`src/rtl/cpu_control_unit.sv`:
```
// Multi-cycle fetch/decode/execute sequencer driving the register file and ALU.
// Optional retired-instruction counter enabled by defining INSTR_COUNT_EN.
module cpu_control_unit #(
  parameter int PC_WIDTH = 8
) (
  input  logic                clk,
  input  logic                reset,
  input  logic                run,
  output logic                imem_req,
  output logic [PC_WIDTH-1:0] imem_addr,
  input  logic                imem_valid,
  input  logic [15:0]         imem_rdata,
  output logic [3:0]          rf_raddr1,
  output logic [3:0]          rf_raddr2,
  output logic                rf_we,
  output logic [3:0]          rf_waddr,
  output logic [15:0]         rf_wdata,
  output logic [3:0]          alu_code,
  input  logic [15:0]         alu_accum,
  input  logic                alu_pc_branch,
  output logic                halted,
  output logic                illegal_op,
  output logic [15:0]         retired_count
);

  localparam logic [3:0] OP_NOP  = 4'b0000;
  localparam logic [3:0] OP_HALT = 4'b0001;
  localparam logic [3:0] OP_SUB  = 4'b0100;
  localparam logic [3:0] OP_ADD  = 4'b1000;
  localparam logic [3:0] OP_BLT  = 4'b1101;
  localparam logic [3:0] OP_BGT  = 4'b1110;
  localparam logic [3:0] OP_BEQ  = 4'b1111;

  typedef enum logic [2:0] {
    S_IDLE,
    S_FETCH,
    S_DECODE,
    S_EXEC,
    S_HALT
  } state_t;

  state_t              state_reg;
  logic [PC_WIDTH-1:0] pc_reg;
  logic [15:0]         ir_reg;
  logic [3:0]          opcode;
  logic                is_alu;
  logic                is_branch;
  logic                is_legal;
  logic [PC_WIDTH-1:0] pc_seq;
  logic [PC_WIDTH-1:0] pc_target;

  assign opcode    = ir_reg[15:12];
  assign is_alu    = (opcode == OP_ADD) || (opcode == OP_SUB);
  assign is_branch = (opcode == OP_BEQ) || (opcode == OP_BLT) || (opcode == OP_BGT);
  assign is_legal  = is_alu || is_branch || (opcode == OP_NOP) || (opcode == OP_HALT);

  // Branch offset is a signed 4-bit field relative to the following instruction.
  assign pc_seq    = pc_reg + PC_WIDTH'(1);
  assign pc_target = pc_seq + {{(PC_WIDTH-4){ir_reg[3]}}, ir_reg[3:0]};

  assign imem_addr = pc_reg;
  assign rf_waddr  = ir_reg[11:8];
  assign rf_wdata  = alu_accum;

  always_comb begin
    rf_raddr1 = 4'd0;
    rf_raddr2 = 4'd0;
    if (is_alu) begin
      rf_raddr1 = ir_reg[7:4];
      rf_raddr2 = ir_reg[3:0];
    end else if (is_branch) begin
      rf_raddr1 = ir_reg[11:8];
      rf_raddr2 = ir_reg[7:4];
    end
  end

  always_ff @(posedge clk or posedge reset) begin
    if (reset) begin
      state_reg  <= S_IDLE;
      pc_reg     <= '0;
      ir_reg     <= 16'd0;
      alu_code   <= 4'd0;
      imem_req   <= 1'b0;
      rf_we      <= 1'b0;
      halted     <= 1'b0;
      illegal_op <= 1'b0;
    end else begin
      case (state_reg)
        S_IDLE: begin
          if (run) begin
            state_reg <= S_FETCH;
            imem_req  <= 1'b1;
          end
        end
        S_FETCH: begin
          if (imem_valid) begin
            ir_reg    <= imem_rdata;
            imem_req  <= 1'b0;
            state_reg <= S_DECODE;
          end
        end
        S_DECODE: begin
          alu_code   <= (is_alu || is_branch) ? opcode : 4'd0;
          rf_we      <= is_alu;
          illegal_op <= !is_legal;
          state_reg  <= S_EXEC;
        end
        S_EXEC: begin
          alu_code   <= 4'd0;
          rf_we      <= 1'b0;
          illegal_op <= 1'b0;
          if (opcode == OP_HALT) begin
            halted    <= 1'b1;
            state_reg <= S_HALT;
          end else begin
            pc_reg    <= (is_branch && alu_pc_branch) ? pc_target : pc_seq;
            imem_req  <= 1'b1;
            state_reg <= S_FETCH;
          end
        end
        S_HALT: begin
          state_reg <= S_HALT;
        end
        default: begin
          state_reg <= S_IDLE;
        end
      endcase
    end
  end

`ifdef INSTR_COUNT_EN
  logic [15:0] retired_reg;

  always_ff @(posedge clk or posedge reset) begin
    if (reset) begin
      retired_reg <= 16'd0;
    end else if (state_reg == S_EXEC) begin
      retired_reg <= retired_reg + 16'd1;
    end
  end

  assign retired_count = retired_reg;
`else
  assign retired_count = 16'd0;
`endif

endmodule

```
`config.mk`:
```
export PLATFORM = asap7
export DESIGN_NAME = cpu_control_unit
export DESIGN_NICKNAME = d
export VERILOG_FILES = /design/src/rtl/cpu_control_unit.sv
export SDC_FILE = /design/constraint.sdc
export NUM_CORES = 1
export LEC_CHECK = 0
export ABC_AREA = 1
export BUFFER_PORTS_ARGS = -buffer_cell BUFx4_ASAP7_75t_R
export CAP_MARGIN = 20
export CORE_MARGIN = 1.2
export CORE_UTILIZATION = 41
export CORNER = TC
export DETAILED_ROUTE_END_ITERATION = 8
export PLACE_DENSITY = 0.67
export SYNTH_ARGS = -nofsm -noshare
export SYNTH_HDL_FRONTEND = slang
export SYNTH_SLANG_ARGS = --single-unit
```
`constraint.sdc`:
```
# times in ps, capacitances in fF
create_clock -name clk -period 350 [get_ports clk]
set_clock_uncertainty 20 [all_clocks]
set_input_delay 35 -clock clk [delete_from_list [all_inputs] [get_ports clk]]
set_output_delay 35 -clock clk [all_outputs]
set_load 0.5 [all_outputs]
```
`asap7_excerpts/config.mk`:
```
# From asap7/config.mk (excerpt)
# A value set with ?= is a default, which the design's own settings replace.
export DONT_USE_CELLS          = *x1p*_ASAP7* *xp*_ASAP7*
export DONT_USE_CELLS          += SDF* ICG*
export PLACE_DENSITY ?= 0.60
export MIN_ROUTING_LAYER       ?= M2
export MIN_CLK_ROUTING_LAYER   ?= M4
export MAX_ROUTING_LAYER       ?= M7
```
`asap7_excerpts/tech.lef`:
```
# From asap7/lef/asap7_tech_1x_201209.lef (excerpt)
LAYER M1
  TYPE ROUTING ;
  DIRECTION VERTICAL ;
  PITCH 0.036 ;
  WIDTH 0.018 ;
END M1
LAYER M2
  TYPE ROUTING ;
  DIRECTION HORIZONTAL ;
  WIDTH 0.018 ;
  PITCH 0.045 0.036 ;
END M2
LAYER M3
  TYPE ROUTING ;
  DIRECTION VERTICAL ;
  PITCH 0.036 ;
  WIDTH 0.018 ;
END M3
LAYER M4
  TYPE ROUTING ;
  DIRECTION HORIZONTAL ;
  PITCH 0.048 ;
  WIDTH 0.024 ;
END M4
LAYER M5
  TYPE ROUTING ;
  DIRECTION VERTICAL ;
  PITCH 0.048 ;
  WIDTH 0.024 ;
END M5
LAYER M6
  TYPE ROUTING ;
  DIRECTION HORIZONTAL ;
  PITCH 0.064 ;
  WIDTH 0.032 ;
END M6
LAYER M7
  TYPE ROUTING ;
  DIRECTION VERTICAL ;
  PITCH 0.064 ;
  WIDTH 0.032 ;
  TYPE ROUTING ;
  DIRECTION VERTICAL ;
END M7
# From asap7/lef/asap7sc7p5t_28_R_1x_220121a.lef (excerpt)
SITE asap7sc7p5t
  CLASS CORE ;
  SIZE 0.054 BY 0.270 ;
END asap7sc7p5t
```
`asap7_excerpts/setRC.tcl`:
```
# From asap7/setRC.tcl (excerpt)
# kohm/um and fF/um, for estimates until the routed wires are extracted.
set_layer_rc -layer M2 -resistance 4.62311E-02 -capacitance 1.84542E-01
set_layer_rc -layer M3 -resistance 3.63251E-02 -capacitance 1.53955E-01
set_layer_rc -layer M4 -resistance 2.03083E-02 -capacitance 1.89434E-01
set_layer_rc -layer M5 -resistance 1.93005E-02 -capacitance 1.71593E-01
set_layer_rc -layer M6 -resistance 1.18619E-02 -capacitance 1.76146E-01
set_layer_rc -layer M7 -resistance 1.25311E-02 -capacitance 1.47030E-01
set_wire_rc -signal -resistance 3.23151E-02 -capacitance 1.73323E-01
set_wire_rc -clock -resistance 5.13971E-02 -capacitance 1.44549E-01
```
`asap7_excerpts/cells.lib`:
```
/* Parts of the Liberty data used for synthesis and timing (excerpt, values as in the source).
   Cells: for some kinds of gate, the type with the most total area after synthesis of run 1. It
   also covers part of the worst setup path after layout of run 1. Delay tables are given for some
   arcs of that path, cut to the rows and columns near its slews and loads. The other tables are
   samples, cut to their first index points. Units and nominal conditions, the same in each file,
   are given once. Other cells, attributes and tables are omitted. */
/* asap7/lib/NLDM/asap7sc7p5t_AO_RVT_TT_nldm_211120.lib.gz */
library (asap7sc7p5t_AO_RVT_TT_nldm_211120) {
  delay_model : table_lookup;
  capacitive_load_unit (1,ff);
  leakage_power_unit : "1pW";
  time_unit : "1ps";
  voltage_unit : "1V";
  nom_temperature : 25;
  nom_voltage : 0.7;
  operating_conditions (PVT_0P7V_25C) {
    process : 1;
    temperature : 25;
    voltage : 0.7;
  }
  cell (AO21x1_ASAP7_75t_R) {
    area : 0.08748;
    leakage_power () {
      value : 121.333;
    }
    pin (Y) {
      direction : output;
      function : "(A1 * A2) + (B)";
      max_capacitance : 46.08;
    }
    pin (A1) {
      direction : input;
      capacitance : 0.556025;
    }
    pin (A2) {
      direction : input;
      capacitance : 0.57002;
    }
    pin (B) {
      direction : input;
      capacitance : 0.570737;
    }
  }
}
/* asap7/lib/NLDM/asap7sc7p5t_INVBUF_RVT_TT_nldm_220122.lib.gz */
library (asap7sc7p5t_INVBUF_RVT_TT_nldm_211120) {
  lu_table_template (delay_template_7x7_x1) {
    variable_1 : input_net_transition;
    variable_2 : total_output_net_capacitance;
  }
  power_lut_template (power_template_7x7_x1) {
    variable_1 : input_transition_time;
    variable_2 : total_output_net_capacitance;
  }
  cell (BUFx2_ASAP7_75t_R) {
    area : 0.0729;
    leakage_power () {
      value : 136.426;
    }
    pin (Y) {
      direction : output;
      function : "A";
      max_capacitance : 92.16;
      internal_power () {
        related_pin : "A";
        rise_power (power_template_7x7_x1) {
          index_1 ("5, 10");
          index_2 ("1.44, 2.88");
          values ( \
            "0.173793, 0.182104", \
            "0.170148, 0.177769" \
          );
        }
      }
    }
    pin (A) {
      direction : input;
      capacitance : 0.534279;
    }
  }
  cell (INVx1_ASAP7_75t_R) {
    area : 0.04374;
    pin (Y) {
      direction : output;
      function : "!A";
      max_capacitance : 46.08;
      timing () {
        related_pin : "A";
        timing_sense : negative_unate;
        timing_type : combinational;
        cell_rise (delay_template_7x7_x1) {
          index_1 ("10, 20, 40, 80");
          index_2 ("0.72, 1.44, 2.88");
          values ( \
            "8.69936, 11.6159, 17.3129", \
            "11.5932, 15.2686, 21.1646", \
            "15.6899, 20.6986, 28.2361", \
            "21.0838, 28.1233, 38.7407" \
          );
        }
      }
    }
    pin (A) {
      direction : input;
      capacitance : 0.619928;
    }
  }
}
/* asap7/lib/NLDM/asap7sc7p5t_OA_RVT_TT_nldm_211120.lib.gz */
library (asap7sc7p5t_OA_RVT_TT_nldm_211120) {
  lu_table_template (delay_template_7x7_x1) {
    variable_1 : input_net_transition;
    variable_2 : total_output_net_capacitance;
  }
  cell (OAI21x1_ASAP7_75t_R) {
    area : 0.11664;
    pin (Y) {
      direction : output;
      function : "(!A1 * !A2) + (!B)";
      max_capacitance : 46.08;
      timing () {
        related_pin : "A2";
        timing_sense : negative_unate;
        timing_type : combinational;
        cell_rise (delay_template_7x7_x1) {
          index_1 ("10, 20, 40");
          index_2 ("0.72, 1.44");
          values ( \
            "11.6909, 14.5349", \
            "14.1583, 17.2087", \
            "17.7709, 21.4119" \
          );
        }
      }
    }
    pin (A1) {
      direction : input;
      capacitance : 1.1124;
    }
    pin (A2) {
      direction : input;
      capacitance : 0.952497;
    }
    pin (B) {
      direction : input;
      capacitance : 1.25069;
    }
  }
}
/* asap7/lib/NLDM/asap7sc7p5t_SEQ_RVT_TT_nldm_220123.lib */
library (asap7sc7p5t_SEQ_RVT_TT_nldm_220123) {
  lu_table_template (delay_template_7x7) {
    variable_1 : input_net_transition;
    variable_2 : total_output_net_capacitance;
  }
  power_lut_template (passive_power_template_7x1) {
    variable_1 : input_transition_time;
  }
  cell (DFFASRHQNx1_ASAP7_75t_R) {
    area : 0.37908;
    leakage_power () {
      value : 288.555;
    }
    pin (QN) {
      direction : output;
      function : "IQN";
      max_capacitance : 46.08;
      timing () {
        related_pin : "CLK";
        timing_sense : non_unate;
        timing_type : rising_edge;
        cell_fall (delay_template_7x7) {
          index_1 ("10, 20, 40");
          index_2 ("2.88, 5.76");
          values ( \
            "68.9454, 82.3745", \
            "72.3062, 85.7377", \
            "77.9739, 91.4094" \
          );
        }
      }
    }
    pin (CLK) {
      direction : input;
      capacitance : 0.462899;
      internal_power () {
        when : "(!D * !RESETN * !SETN * !QN)";
        rise_power (passive_power_template_7x1) {
          index_1 ("5, 10, 20");
          values ( \
            "0.267014, 0.264108, 0.259228" \
          );
        }
      }
    }
    pin (D) {
      direction : input;
      capacitance : 0.561679;
    }
    pin (RESETN) {
      direction : input;
      capacitance : 0.73979;
    }
    pin (SETN) {
      direction : input;
      capacitance : 1.07945;
    }
    ff (IQN,IQNN) {
      clear : "!SETN";
      clocked_on : "CLK";
      next_state : "!D";
      preset : "!RESETN";
    }
  }
}
/* asap7/lib/NLDM/asap7sc7p5t_SIMPLE_RVT_TT_nldm_211120.lib.gz */
library (asap7sc7p5t_SIMPLE_RVT_TT_nldm_211120) {
  lu_table_template (delay_template_7x7_x1) {
    variable_1 : input_net_transition;
    variable_2 : total_output_net_capacitance;
  }
  cell (NAND2x2_ASAP7_75t_R) {
    area : 0.1458;
    pin (Y) {
      direction : output;
      function : "(!A) + (!B)";
      max_capacitance : 92.16;
      timing () {
        related_pin : "B";
        timing_sense : negative_unate;
        timing_type : combinational;
        cell_rise (delay_template_7x7_x1) {
          index_1 ("20, 40, 80");
          index_2 ("2.88, 5.76");
          values ( \
            "16.9193, 22.8014", \
            "22.6464, 30.0821", \
            "30.8978, 40.9095" \
          );
        }
      }
    }
    pin (A) {
      direction : input;
      capacitance : 1.92205;
    }
    pin (B) {
      direction : input;
      capacitance : 2.03952;
    }
  }
  cell (NOR3x1_ASAP7_75t_R) {
    area : 0.16038;
    pin (Y) {
      direction : output;
      function : "(!A * !B * !C)";
      max_capacitance : 46.08;
      timing () {
        related_pin : "A";
        timing_sense : negative_unate;
        timing_type : combinational;
        cell_fall (delay_template_7x7_x1) {
          index_1 ("10, 20, 40");
          index_2 ("1.44, 2.88");
          values ( \
            "12.7289, 17.6523", \
            "16.1143, 21.1043", \
            "21.0426, 27.5127" \
          );
        }
      }
    }
    pin (A) {
      direction : input;
      capacitance : 1.31584;
    }
    pin (B) {
      direction : input;
      capacitance : 1.27821;
    }
    pin (C) {
      direction : input;
      capacitance : 1.2352;
    }
  }
}
```
======== Word level (Yosys, flattened, before mapping) ========
Cells that the tools add are included.
storage, ports and cells
  register bits after elaboration ......... 35
  bits of input ports ..................... 37
  logic and storage cells ................. 58
operators by class
  add/sub/neg operators ................... 2
  equality and inequality tests ........... 13
  mux-type cells .......................... 17
  bitwise operators ....................... 1
  reductions and logical operators ........ 17
operators with widths
  kind                 count
  $mux 4               5
  $eq 4x4->1 const B   4
  $pmux 3 s5           1
  $mux 3               3
  $add 8x1->8 const B  1
  $add 8x8->8          1
  $mux 8               1
  $pmux 4 s2           1
  $reduce_and 2->1     4
  $eq 3x2->1 const B   2
  $logic_or 1x1->1     6
  $ne 2x2->1 const B   3
  $eq 4x1->1 const B   1
  $eq 4x3->1 const B   1
  $logic_not 4->1      1
  $pmux 1 s2           2
  $reduce_and 4->1     1
  $eq 3x1->1 const B   1
  $eq 3x3->1 const B   1
  $logic_not 3->1      1
  $mux 1               3
  $pmux 1 s3           1
  $reduce_bool 3->1    1
  $reduce_bool 2->1    1
  other kinds (3)      3

======== Logic depth before layout (Yosys ltp) ========
Gate-level depths: netlist of run 1.
  depth in word-level cells ............... 8
  mapped depth ............................ 13
  gate-level depth less buffers ........... 12

======== Worst setup path before layout of run 1 ========
OpenSTA, ideal clock, no wires.
  path kind ............................... register to register
  start point ............................. register pc_reg[1] (netlist: imem_addr[1])
  end point ............................... register pc_reg[5] (netlist: imem_addr[5])
  library setup time ...................... 27.6 ps
  arrival ................................. 328.6 ps
  path slack .............................. -26.2 ps
  cell stages (with the launch flop) ...... 11
  buffers on the path ..................... 0
  clock period less this slack ............ 376.2 ps
  cell sequence ........................... DFFASRHQNx1 -> XOR2x2 -> FAx1 -> FAx1 -> INVx1 -> NOR3x1 -> NAND2x2 -> AND2x4 -> XOR2x1 -> AOI21x1 -> OAI21x1
on the way
  longest elaborated chain between the ends .. 3
RTL lines
  element                 line  source
  from (decl)             43    logic [PC_WIDTH-1:0] pc_reg;
  from (signal assigned)  116   pc_reg <= (is_branch && alu_pc_branch) ? pc_target : pc_seq;
  $add 8x1->8 (*)         58    assign pc_seq = pc_reg + PC_WIDTH'(1);
  $add 8x8->8             59    assign pc_target = pc_seq + {{(PC_WIDTH-4){ir_reg[3]}}, ir_reg[3:0]};
  $mux 8 (*)              116
Mark *: on every way between the ends. The rest lies on a longest branch, timed or not.
A chain may end at the register's enable or synchronous reset.

======== Final worst setup path of run 1 ========
  start point ............................. register pc_reg[0] (netlist: imem_addr[0])
  end point ............................... register pc_reg[5] (netlist: imem_addr[5])
Same word-level chain as after synthesis.

======== Use of the excerpt's cells after synthesis of run 1 ========
cells by type
  cell type         count  area of all instances (um^2)
  DFFASRHQNx1       35     13.268
  BUFx2             43     3.135
  AO21x1            26     2.274
  INVx1             50     2.187
  OAI21x1           16     1.866
  NOR3x1            5      0.802
  NAND2x2           5      0.729
  other types (27)  124    13.341
  all cells         304    37.602

======== Worst setup path after layout of run 1, arc by arc ========
With extracted wires. A load is pins plus wire; the timer also models wire resistance, so a delay can differ from the table's value at that load.
launch
  path kind ............................... register to register
  launch clock arrival .................... 52.8 ps
arc by arc
  cell type    arc        edge in and out  input wire delay (ps)  input transition (ps)  fanout  output load (fF)  cell delay (ps)  output arrival (ps)
  DFFASRHQNx1  CLK to QN  rise to fall     0.0                    36.1                   4       3.72              80.7             133.5
  XOR2x2       B to Y     fall to fall     0.2                    44.8                   2       2.60              39.0             172.6
  FAx1         A to CON   fall to rise     0.2                    16.5                   2       2.24              34.9             207.7
  FAx1         CI to CON  rise to fall     0.2                    58.5                   2       1.39              33.4             241.3
  INVx1        A to Y     fall to rise     0.1                    39.3                   1       1.52              20.9             262.2
  NOR3x1       A to Y     rise to fall     0.1                    23.9                   2       2.83              22.1             284.5
  NAND2x2      B to Y     fall to rise     0.2                    32.8                   3       3.08              21.0             305.6
  AND2x4       B to Y     rise to rise     0.2                    23.2                   1       1.58              22.5             328.3
  XOR2x1       A to Y     rise to rise     0.1                    9.2                    1       1.02              19.9             348.3
  AOI21x1      A2 to Y    rise to fall     0.1                    16.9                   1       1.00              11.3             359.7
  OAI21x1      A2 to Y    fall to rise     0.0                    14.4                   1       0.65              12.5             372.2
end of the path
  arrival ................................. 372.2 ps
  required time ........................... 364.2 ps
  path slack .............................. -8.0 ps

==> results of run 1 <==
[critical path: stages (launching register included)]
cell         delay, ps
DFFASRHQNx1         81
XOR2x2              39
FAx1                35
FAx1                33
INVx1               21
NOR3x1              22
NAND2x2             21
AND2x4              23
XOR2x1              20
AOI21x1             11
OAI21x1             12
[metal layers]
layer | wire, um | track usage (%) | up-vias
M6 | 0 | 0.172 | 0
M3 | 366 | 12.8 | 172
M5 | 33 | 2.09 | 6
M2 | 274 | 14.0 | 1474
M1 | - | - | 1087
M4 | 86 | 2.92 | 61
M7 | 0 | 0 | -
[repair_timing]
action | 4_1_cts | 5_1_grt
hold endpoints to repair | 16 | 0
setup buffers | 5 | 3
pin swaps | 12 | 4
setup endpoints to repair | 11 | 12
hold buffers | 16 | 0
cloned | 0 | 0
gates resized for setup | 3 | 1
[cell families (layout without fill, tap and decap cells)]
family                     count (synthesis)  after routing
buffers and inverters                    104            156
xor gates and xnor gates                   6              6
AOI/OAI and AO/OA                         74             74
other                                      2             51
DFF                                       35             35
and+or+nand+nor                           80             80
adders and majority gates                  3              3
[worst min path at each step]
stage | startpoint | endpoint | slack (ps) | depth (start not counted)
floorplan | halted$_DFFE_PP0P_ | halted$_DFFE_PP0P_ | 34 | 1
global placement | halted$_DFFE_PP0P_ | halted$_DFFE_PP0P_ | 36 | 1
detailed placement | halted$_DFFE_PP0P_ | halted$_DFFE_PP0P_ | 36 | 1
CTS | reset | rf_we$_DFFE_PP0P_ | 1 | 3
global route | reset | rf_we$_DFFE_PP0P_ | 2 | 3
finish | reset | imem_addr[6]$_DFFE_PP0P_ | -0.5 | 3
[synth_stat cells]
library cell | number | share of area (%)
MAJx2 | 1 | 0.35
BUFx2 | 43 | 8.3
AO32x1 | 11 | 3.4
BUFx3 | 2 | 0.47
AOI21x1 | 9 | 2.8
NAND2x1 | 13 | 3.0
INVx4 | 1 | 0.23
TIELOx1 | 1 | 0.12
AND2x4 | 1 | 0.39
BUFx6f | 3 | 1.2
AND2x2 | 9 | 2.1
OA211x2 | 1 | 0.31
AOI22x1 | 2 | 0.78
TIEHIx1 | 1 | 0.12
INVx2 | 4 | 0.62
AND3x1 | 23 | 5.4
NOR2x1 | 9 | 2.1
OR2x2 | 1 | 0.23
FAx1 | 2 | 1.1
NOR2x2 | 4 | 1.6
AO22x1 | 3 | 1.0
INVx1 | 50 | 5.8
AO21x1 | 26 | 6.0
NAND3x2 | 1 | 0.78
NAND3x1 | 5 | 2.1
INVx3 | 1 | 0.19
XOR2x2 | 5 | 2.1
OA21x2 | 6 | 1.6
DFFASRHQNx1 | 35 | 35
XOR2x1 | 1 | 0.47
NOR3x1 | 5 | 2.1
OR3x1 | 4 | 0.93
OAI21x1 | 16 | 5.0
NAND2x2 | 5 | 1.9
[final cells by class]
cell class                 instances  area [um2]  area share (%)
clock buffer                       6       0.569            1.20
clock inverter                     2       0.175           0.368
tie                               51        2.23            4.69
timing repair buffer              92        8.57            18.0
sequential                        35        13.3            27.9
inverter                          56        2.61            5.49
multi-input combinational        163        18.1            38.1
tap                               68        1.98            4.17
[power groups by stage]
stage | logic [uW] | clock network, uW | registers, uW
3_5_place_dp | 548 | 0 | 221
3_3_place_gp | 545 | 0 | 220
6_report | 572 | 73.8 | 218
2_1_floorplan | 426 | 0 | 217
4_1_cts | 569 | 75.4 | 218
5_1_grt | 603 | 78.2 | 221
[cell usage in the layout, fill, tap and decap left out, types with 9 or more instances in the layout]
cell type     n
AND2x2        9
AND3x1       23
AO21x1       26
AO32x1       11
AOI21x1       9
BUFx2        21
BUFx3        27
BUFx4        48
DFFASRHQNx1  35
INVx1        48
NAND2x1      12
NOR2x1        9
OAI21x1      16
TIEHIx1      35
TIELOx1      16
[per-stage QoR]
step / std cells / TNS, ps / setup WS, ps / util (%)
6_report: 473 / -12.9 / -8.02 / 54.5
5_1_grt: 473 / -62.3 / -21.2 / 54.5
4_1_cts: 470 / -35.0 / -16.1 / 54.1
3_5_place_dp: 441 / -23.2 / -15.0 / 51.2
3_3_place_gp: 441 / -7.48 / -7.48 / 51.2
2_1_floorplan: 353 / -19.4 / -14.4 / -
==> flow_summary_export.csv, run 1 <==
group,metric,value,unit
run_status,outcome,"finished with violations",
run_status,violations,"negative hold slack, negative setup slack",
clocking,cts-root-buf,"BUFx2",
global_route,grt_use_total,6.53,%
clocking,worst_skew_pair.late_latency,54,ps
floorplanning,die_area,143,um2
global_route,grt_max_degree,36,
setup_path,crit_required,364,ps
timing,period_needed,358,ps
setup_path,r2r_cells,10,
timing,drv_slew,0,
detailed_routing,drt_iter0_drc,58,
setup_path,critical_path.max_fanout,4,
final_layout,design_area,47.5,um2
final_layout,nFillCells,502,
clocking,cts_buffer_depth,2,
timing,hold_ws,-0.454,ps
detailed_routing,drcViolationCount,0,
power_and_ir_drop,ir_drop,4.19,mV
setup_path,start_kind,"flip-flop",
timing,timing.final.crit_share,102,%
power_and_ir_drop,p_total,864,uW
run,cap_violations,0,
global_route,grt_pass1_wl,1.27,mm
detailed_routing,dr.pass1.iters,2,
timing,final-hold-violation-count,1,
clocking,clkSinkCount,35,
floorplanning,initial_core_util,43.1,%
power_and_ir_drop,switching_share,43.4,%
timing,relSlewSlack,65.2,%
timing,setup_ws,-8.02,ps
setup_path,rr_startpoint,"imem_addr[0]$_DFFE_PP0P_",
timing,setup_violations,3,
clocking,cts_buffers,5,
setup_path,arrival,372,ps
detailed_routing,ant_nets,0,
yosys,synthAdderAreaFrac,1.43,%
yosys,synth_xor_area_share,2.60,%
clocking,ctsHtreeMaxLevel,2,
clocking,cts_tree,"done",
setup_path,endpoint,"imem_addr[5]$_DFFE_PP0P_",
yosys,synth_compound_area_share,21.0,%
placed_design,port_buffers,48,
power_and_ir_drop,combPwrFrac,66.2,%
power_and_ir_drop,p_int,489,uW
timing,worst_pin_slew,111,ps
power_and_ir_drop,sequentialPowerShare,25.2,%
setup_path,reg2reg_slack,-8,ps
power_and_ir_drop,p_per_area,18200,nW/um2
yosys,syn_inst,304,
yosys,synth_comb_area_leader,"simple AND/OR/NAND/NOR gates",
yosys,synth_area,37.6,um2
yosys,ys_warn_count,1,
global_route,grt_overflow,0,
setup_path,regToRegEndpoint,"imem_addr[5]$_DFFE_PP0P_",
yosys,postSynthRegisterBits,35,
yosys,synthSimpleGateAreaFrac,22.6,%
timing,rsz0062_at_grt,"true",
yosys,avgSynthCellArea,0.124,um2
detailed_routing,routed_via_density,5.92,
final_layout,antenna_cells,0,
clocking,cts.clk_slew.worst_paths,37,ps
placed_design,dpl_cell_area,44.7,um2
yosys,yosysSeqAreaShare,35.3,%
setup_path,worstSetupStartpoint,"imem_addr[0]$_DFFE_PP0P_",
floorplanning,dieWidth,12.0,um
detailed_routing,avgRoutedWirePerCell,1.61,um
placed_design,gp_congestion,0.579,
detailed_routing,finalWirelength,761,um
final_layout,final_net_count,443,
power_and_ir_drop,p_clk_share,8.5,%
min_path,hp-class,"input port to async pin",
final_layout,layout-drive-gt1-share,35.6,%
floorplanning,coreArea,87.2,um2
floorplanning,die_h,12.0,um
setup_path,setup.worst_path.class,"flip-flop to flip-flop",
floorplanning,ioPinCount,97,
final_layout,area_growth,26.4,%
timing,max_freq,2790,MHz
yosys,synth.distinct_cells,34,
detailed_routing,vias,2800,
power_and_ir_drop,p_leak,0.0358,uW
final_layout,largest_reg_flops,16,
placed_design,dp_hpwl,584,um
setup_path,crit_path_end_kind,"flip-flop",
power_and_ir_drop,p_sw,375,uW
floorplanning,num_rows,34,
global_route,grt_pass1_vias,2697,
Power figures use the tool's default switching activity.
==> inputs of run 2 (changes only) <==
--- a/config.mk
+++ b/config.mk
@@ -6,7 +6,7 @@
 export NUM_CORES = 1
 export LEC_CHECK = 0
 export ABC_AREA = 1
-export BUFFER_PORTS_ARGS = -buffer_cell BUFx4_ASAP7_75t_R
+export BUFFER_PORTS_ARGS = -buffer_cell BUFx2_ASAP7_75t_R
 export CAP_MARGIN = 20
 export CORE_MARGIN = 1.2
 export CORE_UTILIZATION = 41
==> run 2 against run 1 <==
  * The run ends with negative setup slack unresolved
  * Utilization shrank 1.4 points
  * Total power fell by 2.6%
  * Critical endpoint unchanged
  * First-iteration DRC count increased by 21%
==> flow_summary_export.csv, run 2 (synthesis results as in run 1) <==
group,metric,value,unit
clocking,cts_buffer_depth,2,
detailed_routing,drcViolationCount,0,
detailed_routing,ant_nets,0,
clocking,cts-root-buf,"BUFx2",
setup_path,cp_common_cell,"FAx1",
setup_path,crit_family,"flip-flops",
timing,setup_violations,3,
setup_path,critical_path.max_fanout,4,
run_status,outcome,"finished with violations",
final_layout,area_growth,23.1,%
power_and_ir_drop,sequentialPowerShare,26.0,%
run_status,violations,"negative setup slack",
final_layout,nFillCells,513,
final_layout,final_net_count,445,
clocking,cts_buffers,5,
final_layout,layout-drive-gt1-share,35.9,%
setup_path,crit_path_end_kind,"flip-flop",
detailed_routing,routed_via_density,5.82,
final_layout,ff_latch_area,13.3,um2
timing,final-hold-violation-count,0,
global_route,grt_pass1_wl,1.26,mm
power_and_ir_drop,p_sw,375,uW
setup_path,worstPathCellList,"XOR2x2 > FAx1 > FAx1 > INVx1 > NOR3x1 > NAND2x2 > AND2x4 > XOR2x1 > AOI21x1 > OAI21x1",
final_layout,multi_input_area,18.1,um2
timing,worst_pin_slew,112,ps
timing,max_freq,2750,MHz
power_and_ir_drop,p_per_area,18200,nW/um2
timing,setup_ws,-13.3,ps
setup_path,start_kind,"flip-flop",
timing,relSlewSlack,65.0,%
timing,period_needed,363,ps
detailed_routing,dr.pass1.iters,3,
placed_design,post-place-ws,-12.8,ps
placed_design,dp_hpwl,581,um
timing,hold_ws,1.18,ps
clocking,ctsHtreeMaxLevel,2,
floorplanning,ioPinCount,97,
power_and_ir_drop,p_int,466,uW
detailed_routing,avgRoutedWirePerCell,1.61,um
setup_path,arrival,378,ps
final_layout,largest_reg_flops,16,
final_layout,antenna_cells,0,
run,cap_violations,0,
timing,timing.final.crit_share,104,%
global_route,grt_max_degree,36,
detailed_routing,finalWirelength,765,um
power_and_ir_drop,ir_drop,4.24,mV
floorplanning,die_area,143,um2
global_route,grt_pass1_vias,2749,
floorplanning,dieWidth,12.0,um
timing,rsz0062_at_grt,"true",
power_and_ir_drop,switching_share,44.6,%
floorplanning,initial_core_util,43.1,%
setup_path,cpPeakStageDelay,82,ps
clocking,clkSinkCount,35,
floorplanning,num_rows,34,
power_and_ir_drop,p_leak,0.0326,uW
setup_path,crit_buf_inv,1,
clocking,worst_skew_pair.late_latency,56,ps
min_path,hp-class,"input port to flip-flop",
setup_path,reg2reg_slack,-13,ps
floorplanning,die_h,12.0,um
detailed_routing,drt_iter0_drc,70,
setup_path,crit_required,364,ps
placed_design,port_buffers,48,
power_and_ir_drop,combPwrFrac,65.1,%
timing,drv_slew,0,
final_layout,final_common_cell,"BUFx2",
global_route,grt_overflow,0,
setup_path,setup.worst_path.class,"flip-flop to flip-flop",
power_and_ir_drop,p_clk_share,8.8,%
detailed_routing,vias,2765,
setup_path,crit_path_top_delay_cell,"DFFASRHQNx1",
floorplanning,coreArea,87.2,um2
placed_design,gp_congestion,0.572,
clocking,cts_tree,"done",
global_route,grt_use_total,6.46,%
final_layout,final_cell_mix,"BUFx2 (74), INVx1 (48), DFFASRHQNx1 (35), TIEHIx1 (35), AO21x1 (26)",
clocking,cts.clk_slew.worst_paths,40,ps
## run 2: cell count changes in the layout (fill, tap and decap cells not counted), sizes merged
cell / previous run / this run
BUF: 98 / 100
## run 2: through the flow
stage	util, %	total power (uW)	cell area, um2	cells	setup TNS [ps]
2_1_floorplan	-	644	39.7	353	-19.4
3_3_place_gp	49.4	736	43.1	439	-9.33
3_5_place_dp	49.4	740	43.1	439	-23.0
4_1_cts	52.4	837	45.7	469	-13.8
5_1_grt	53.0	878	46.3	475	-64.0
6_report	53.0	841	46.3	475	-22.9
## run 2: area by class of cell
type | instances | area share (%)
Timing Repair Buffer | 94 | 15.8
Clock buffer | 6 | 1.23
Multi-Input combinational cell | 163 | 39.1
Sequential cell | 35 | 28.7
Inverter | 56 | 5.64
Tap cell | 68 | 4.28
Tie cell | 51 | 4.82
Clock inverter | 2 | 0.378
## run 2: path summary, 6_finish.rpt
| path | end | depth (start not counted) | from |
|---|---|---|---|
| max | imem_addr[5]$_DFFE_PP0P_ | 10 | imem_addr[0]$_DFFE_PP0P_ |
| min | ir_reg[12]$_DFFE_PP0P_ | 4 | imem_rdata[12] |
| max reg2reg | imem_addr[5]$_DFFE_PP0P_ | 10 | imem_addr[0]$_DFFE_PP0P_ |
| min reg2reg | halted$_DFFE_PP0P_ | 1 | halted$_DFFE_PP0P_ |
| max in group asynchronous | ir_reg[1]$_DFFE_PP0P_ | 4 | reset |
| min in group asynchronous | alu_code[2]$_DFFE_PP0P_ | 4 | reset |
## run 2: power by group through the flow
stage	clock, uW	sequential (uW)	combinational [uW]
2_1_floorplan	0	217	426
3_3_place_gp	0	222	515
3_5_place_dp	0	223	518
4_1_cts	75.0	219	543
5_1_grt	78.7	222	577
6_report	74.4	219	548
## run 2: metal layers
metal / wire length (um) / share of wire, % / track usage (%)
M2: 272 / 36 / 13.0
M3: 372 / 49 / 13.1
M4: 81 / 11 / 3.03
M5: 38 / 5.0 / 2.28
M6: 0 / 0 / 0.172
M7: 0 / 0 / 0
## run 2: worst register-to-register path: stages, from the launching register on
cell and delay [ps]:
DFFASRHQNx1 82, XOR2x2 42, FAx1 35, FAx1 34
INVx1 19, NOR3x1 24, NAND2x2 21, AND2x4 23
XOR2x1 20, AOI21x1 12, OAI21x1 13
## run 2: repair_timing
action / CTS / global route
hold endpoints to repair: 51 / 4
endpoints found under the setup margin: 3 / 12
pin swaps: 7 / 0
setup buffers: 5 / 2
hold buffers: 17 / 4
resized for setup: 2 / 2
==> inputs of run 3 (changes only) <==
--- a/config.mk
+++ b/config.mk
@@ -8,9 +8,11 @@
 export ABC_AREA = 1
 export BUFFER_PORTS_ARGS = -buffer_cell BUFx2_ASAP7_75t_R
 export CAP_MARGIN = 20
+export CORE_ASPECT_RATIO = 1.5
 export CORE_MARGIN = 1.2
 export CORE_UTILIZATION = 41
 export CORNER = TC
+export CTS_CLUSTER_SIZE = 12
 export DETAILED_ROUTE_END_ITERATION = 8
 export PLACE_DENSITY = 0.67
 export SYNTH_ARGS = -nofsm -noshare
==> run 3 against run 2 <==
  * The run still ends with negative setup slack unresolved
  * Register-to-register slack improved by 9 ps
  * Via count rose by 3.1%
  * Utilization rose by 0.17 points
  * Cell count rose by 3.2%
  * Cell area rose by 1.4%
  * Critical path type unchanged
  * Critical endpoint unchanged
  * Largest cell class unchanged
  * Largest power group unchanged
==> flow_summary_export.csv, run 3 (synthesis results as in run 1) <==
group,metric,value,unit
setup_path,crit_path_end_kind,"flip-flop",
clocking,cts_buffer_depth,2,
power_and_ir_drop,p_leak,0.0333,uW
detailed_routing,vias,2852,
power_and_ir_drop,sequentialPowerShare,25.3,%
detailed_routing,drcViolationCount,0,
floorplanning,initial_core_util,42.6,%
placed_design,gp_congestion,0.544,
setup_path,crit_family,"flip-flops",
global_route,grt_pass1_wl,1.25,mm
setup_path,cpPeakStageDelay,77,ps
min_path,hp-class,"input port to flip-flop",
power_and_ir_drop,p_int,486,uW
global_route,grt_max_degree,36,
final_layout,nFillCells,506,
clocking,cts_tree,"done",
run_status,outcome,"finished with violations",
final_layout,antenna_cells,0,
final_layout,final_cell_mix,"BUFx2 (65), INVx1 (48), DFFASRHQNx1 (35), TIEHIx1 (35), AO21x1 (26)",
floorplanning,die_area,144,um2
setup_path,critical_path.max_fanout,4,
run,cap_violations,0,
timing,setup_violations,2,
setup_path,crit_required,368,ps
clocking,worst_skew_pair.late_latency,56,ps
run_status,violations,"negative setup slack",
power_and_ir_drop,combPwrFrac,64.3,%
timing,setup_ws,-4.34,ps
final_layout,largest_reg_flops,16,
setup_path,rr_startpoint,"imem_addr[0]$_DFFE_PP0P_",
timing,max_freq,2820,MHz
floorplanning,num_rows,42,
timing,drv_slew,0,
timing,rsz0062_at_grt,"true",
setup_path,r2r_cells,10,
power_and_ir_drop,switching_share,43.4,%
power_and_ir_drop,ir_drop,5.79,mV
global_route,grt_pass1_vias,2751,
power_and_ir_drop,p_per_area,18300,nW/um2
detailed_routing,finalWirelength,780,um
detailed_routing,dr.pass1.iters,2,
floorplanning,dieWidth,10.2,um
setup_path,crit_path_top_delay_cell,"DFFASRHQNx1",
setup_path,worstPathCellList,"XOR2x2 > FAx1 > FAx1 > INVx1 > NOR3x1 > NAND2x2 > AND2x4 > XOR2x1 > AOI21x1 > OAI21x1",
timing,final-hold-violation-count,0,
min_path,holdPathStages,4,
clocking,ctsHtreeMaxLevel,2,
setup_path,reg2reg_slack,-4,ps
setup_path,start_kind,"flip-flop",
final_layout,design_area,46.9,um2
final_layout,area_growth,24.8,%
clocking,clkSinkCount,35,
power_and_ir_drop,p_clk_share,10.4,%
timing,period_needed,354,ps
clocking,cts_buffers,5,
setup_path,crit_buf_inv,1,
detailed_routing,routed_via_density,5.82,
min_path,hold_path_end,"ir_reg[1]$_DFFE_PP0P_",
final_layout,layout-drive-gt1-share,35.5,%
floorplanning,ioPinCount,97,
floorplanning,coreArea,88.2,um2
placed_design,port_buffers,48,
final_layout,final_common_cell,"BUFx2",
setup_path,regToRegEndpoint,"imem_addr[5]$_DFFE_PP0P_",
clocking,cts-root-buf,"BUFx4",
placed_design,post-place-ws,-12.0,ps
setup_path,cp_common_cell,"FAx1",
detailed_routing,avgRoutedWirePerCell,1.59,um
final_layout,final_net_count,444,
placed_design,dpl_cell_area,43.9,um2
timing,worst_pin_slew,108,ps
global_route,grt_overflow,0,
global_route,grt_use_total,6.86,%
clocking,cts.clk_slew.worst_paths,23,ps
power_and_ir_drop,p_sw,373,uW
placed_design,dp_hpwl,606,um
timing,timing.final.crit_share,101,%
detailed_routing,drt_iter0_drc,17,
setup_path,setup.worst_path.class,"flip-flop to flip-flop",
floorplanning,die_h,14.1,um
timing,relSlewSlack,66.3,%
detailed_routing,ant_nets,0,
setup_path,arrival,372,ps
min_path,min_from,"imem_rdata[1]",
==> run 3: changes by cell type in the layout (fill, tap and decap cells not counted), sizes merged <==
| cell | delta |
|---|---|
| INV | -1 |
==> run 3: metrics by stage <==
| step | utilization [%] | hold slack (ps) | instances | power, uW | setup TNS (ps) |
|---|---|---|---|---|---|
| detailed placement | 49.8 | 36.7 | 459 | 750 | -20.2 |
| finish | 53.2 | 4.79 | 490 | 860 | -6.40 |
| CTS | 52.7 | 3.72 | 486 | 850 | -7.77 |
| floorplan | - | 33.8 | 353 | 644 | -19.4 |
| global route | 53.2 | 3.46 | 490 | 897 | -34.1 |
| global placement | 49.8 | 36.4 | 459 | 744 | -8.83 |
==> run 3: area by class of cell <==
class	count	area, um2	share of cell area [%]
Sequential cell	35	13.3	28.3
Timing Repair Buffer	93	7.36	15.7
Tap cell	84	2.45	5.22
Inverter	56	2.61	5.56
Clock inverter	1	0.0875	0.186
Multi-Input combinational cell	163	18.1	38.5
Clock buffer	7	0.860	1.83
Tie cell	51	2.23	4.75
==> run 3: how the worst max path moves through the flow <==
| stage | start | to | depth (start not counted) |
|---|---|---|---|
| finish | imem_addr[0]$_DFFE_PP0P_ | imem_addr[5]$_DFFE_PP0P_ | 10 |
| global placement | imem_addr[0]$_DFFE_PP0P_ | imem_addr[5]$_DFFE_PP0P_ | 10 |
| global route | imem_addr[0]$_DFFE_PP0P_ | imem_addr[5]$_DFFE_PP0P_ | 10 |
| detailed placement | imem_addr[0]$_DFFE_PP0P_ | imem_addr[5]$_DFFE_PP0P_ | 10 |
| CTS | imem_addr[0]$_DFFE_PP0P_ | imem_addr[5]$_DFFE_PP0P_ | 10 |
| floorplan | imem_addr[1]$_DFFE_PP0P_ | imem_addr[5]$_DFFE_PP0P_ | 10 |
==> run 3: worst reg2reg max path, stage by stage, from the launching register on <==
cell and delay [ps]:
DFFASRHQNx1 77, XOR2x2 41, FAx1 34, FAx1 33
INVx1 19, NOR3x1 24, NAND2x2 21, AND2x4 23
XOR2x1 20, AOI21x1 11, OAI21x1 13
==> run 3: power groups by stage <==
stage | Sequential (uW) | Clock [uW] | Combinational (uW)
2_1_floorplan | 217 | 0 | 426
6_report | 218 | 89.1 | 553
5_1_grt | 222 | 93.7 | 582
4_1_cts | 219 | 90.1 | 542
3_3_place_gp | 221 | 0 | 523
3_5_place_dp | 222 | 0 | 528
==> run 3: layer usage <==
| layer | routed length [um] | GRT usage, % |
|---|---|---|
| M2 | 242 | 12.5 |
| M3 | 418 | 15.2 |
| M4 | 78 | 2.95 |
| M5 | 39 | 2.45 |
| M6 | 0 | 0.0907 |
| M7 | 0 | 0 |
==> run 3: repair_timing <==
action / CTS / global route
endpoints found under the setup margin: 3 / 11
hold endpoints to repair: 51 / 0
resized for setup: 2 / 1
setup buffers: 2 / 4
pin swaps: 6 / 10
hold buffers: 17 / 0
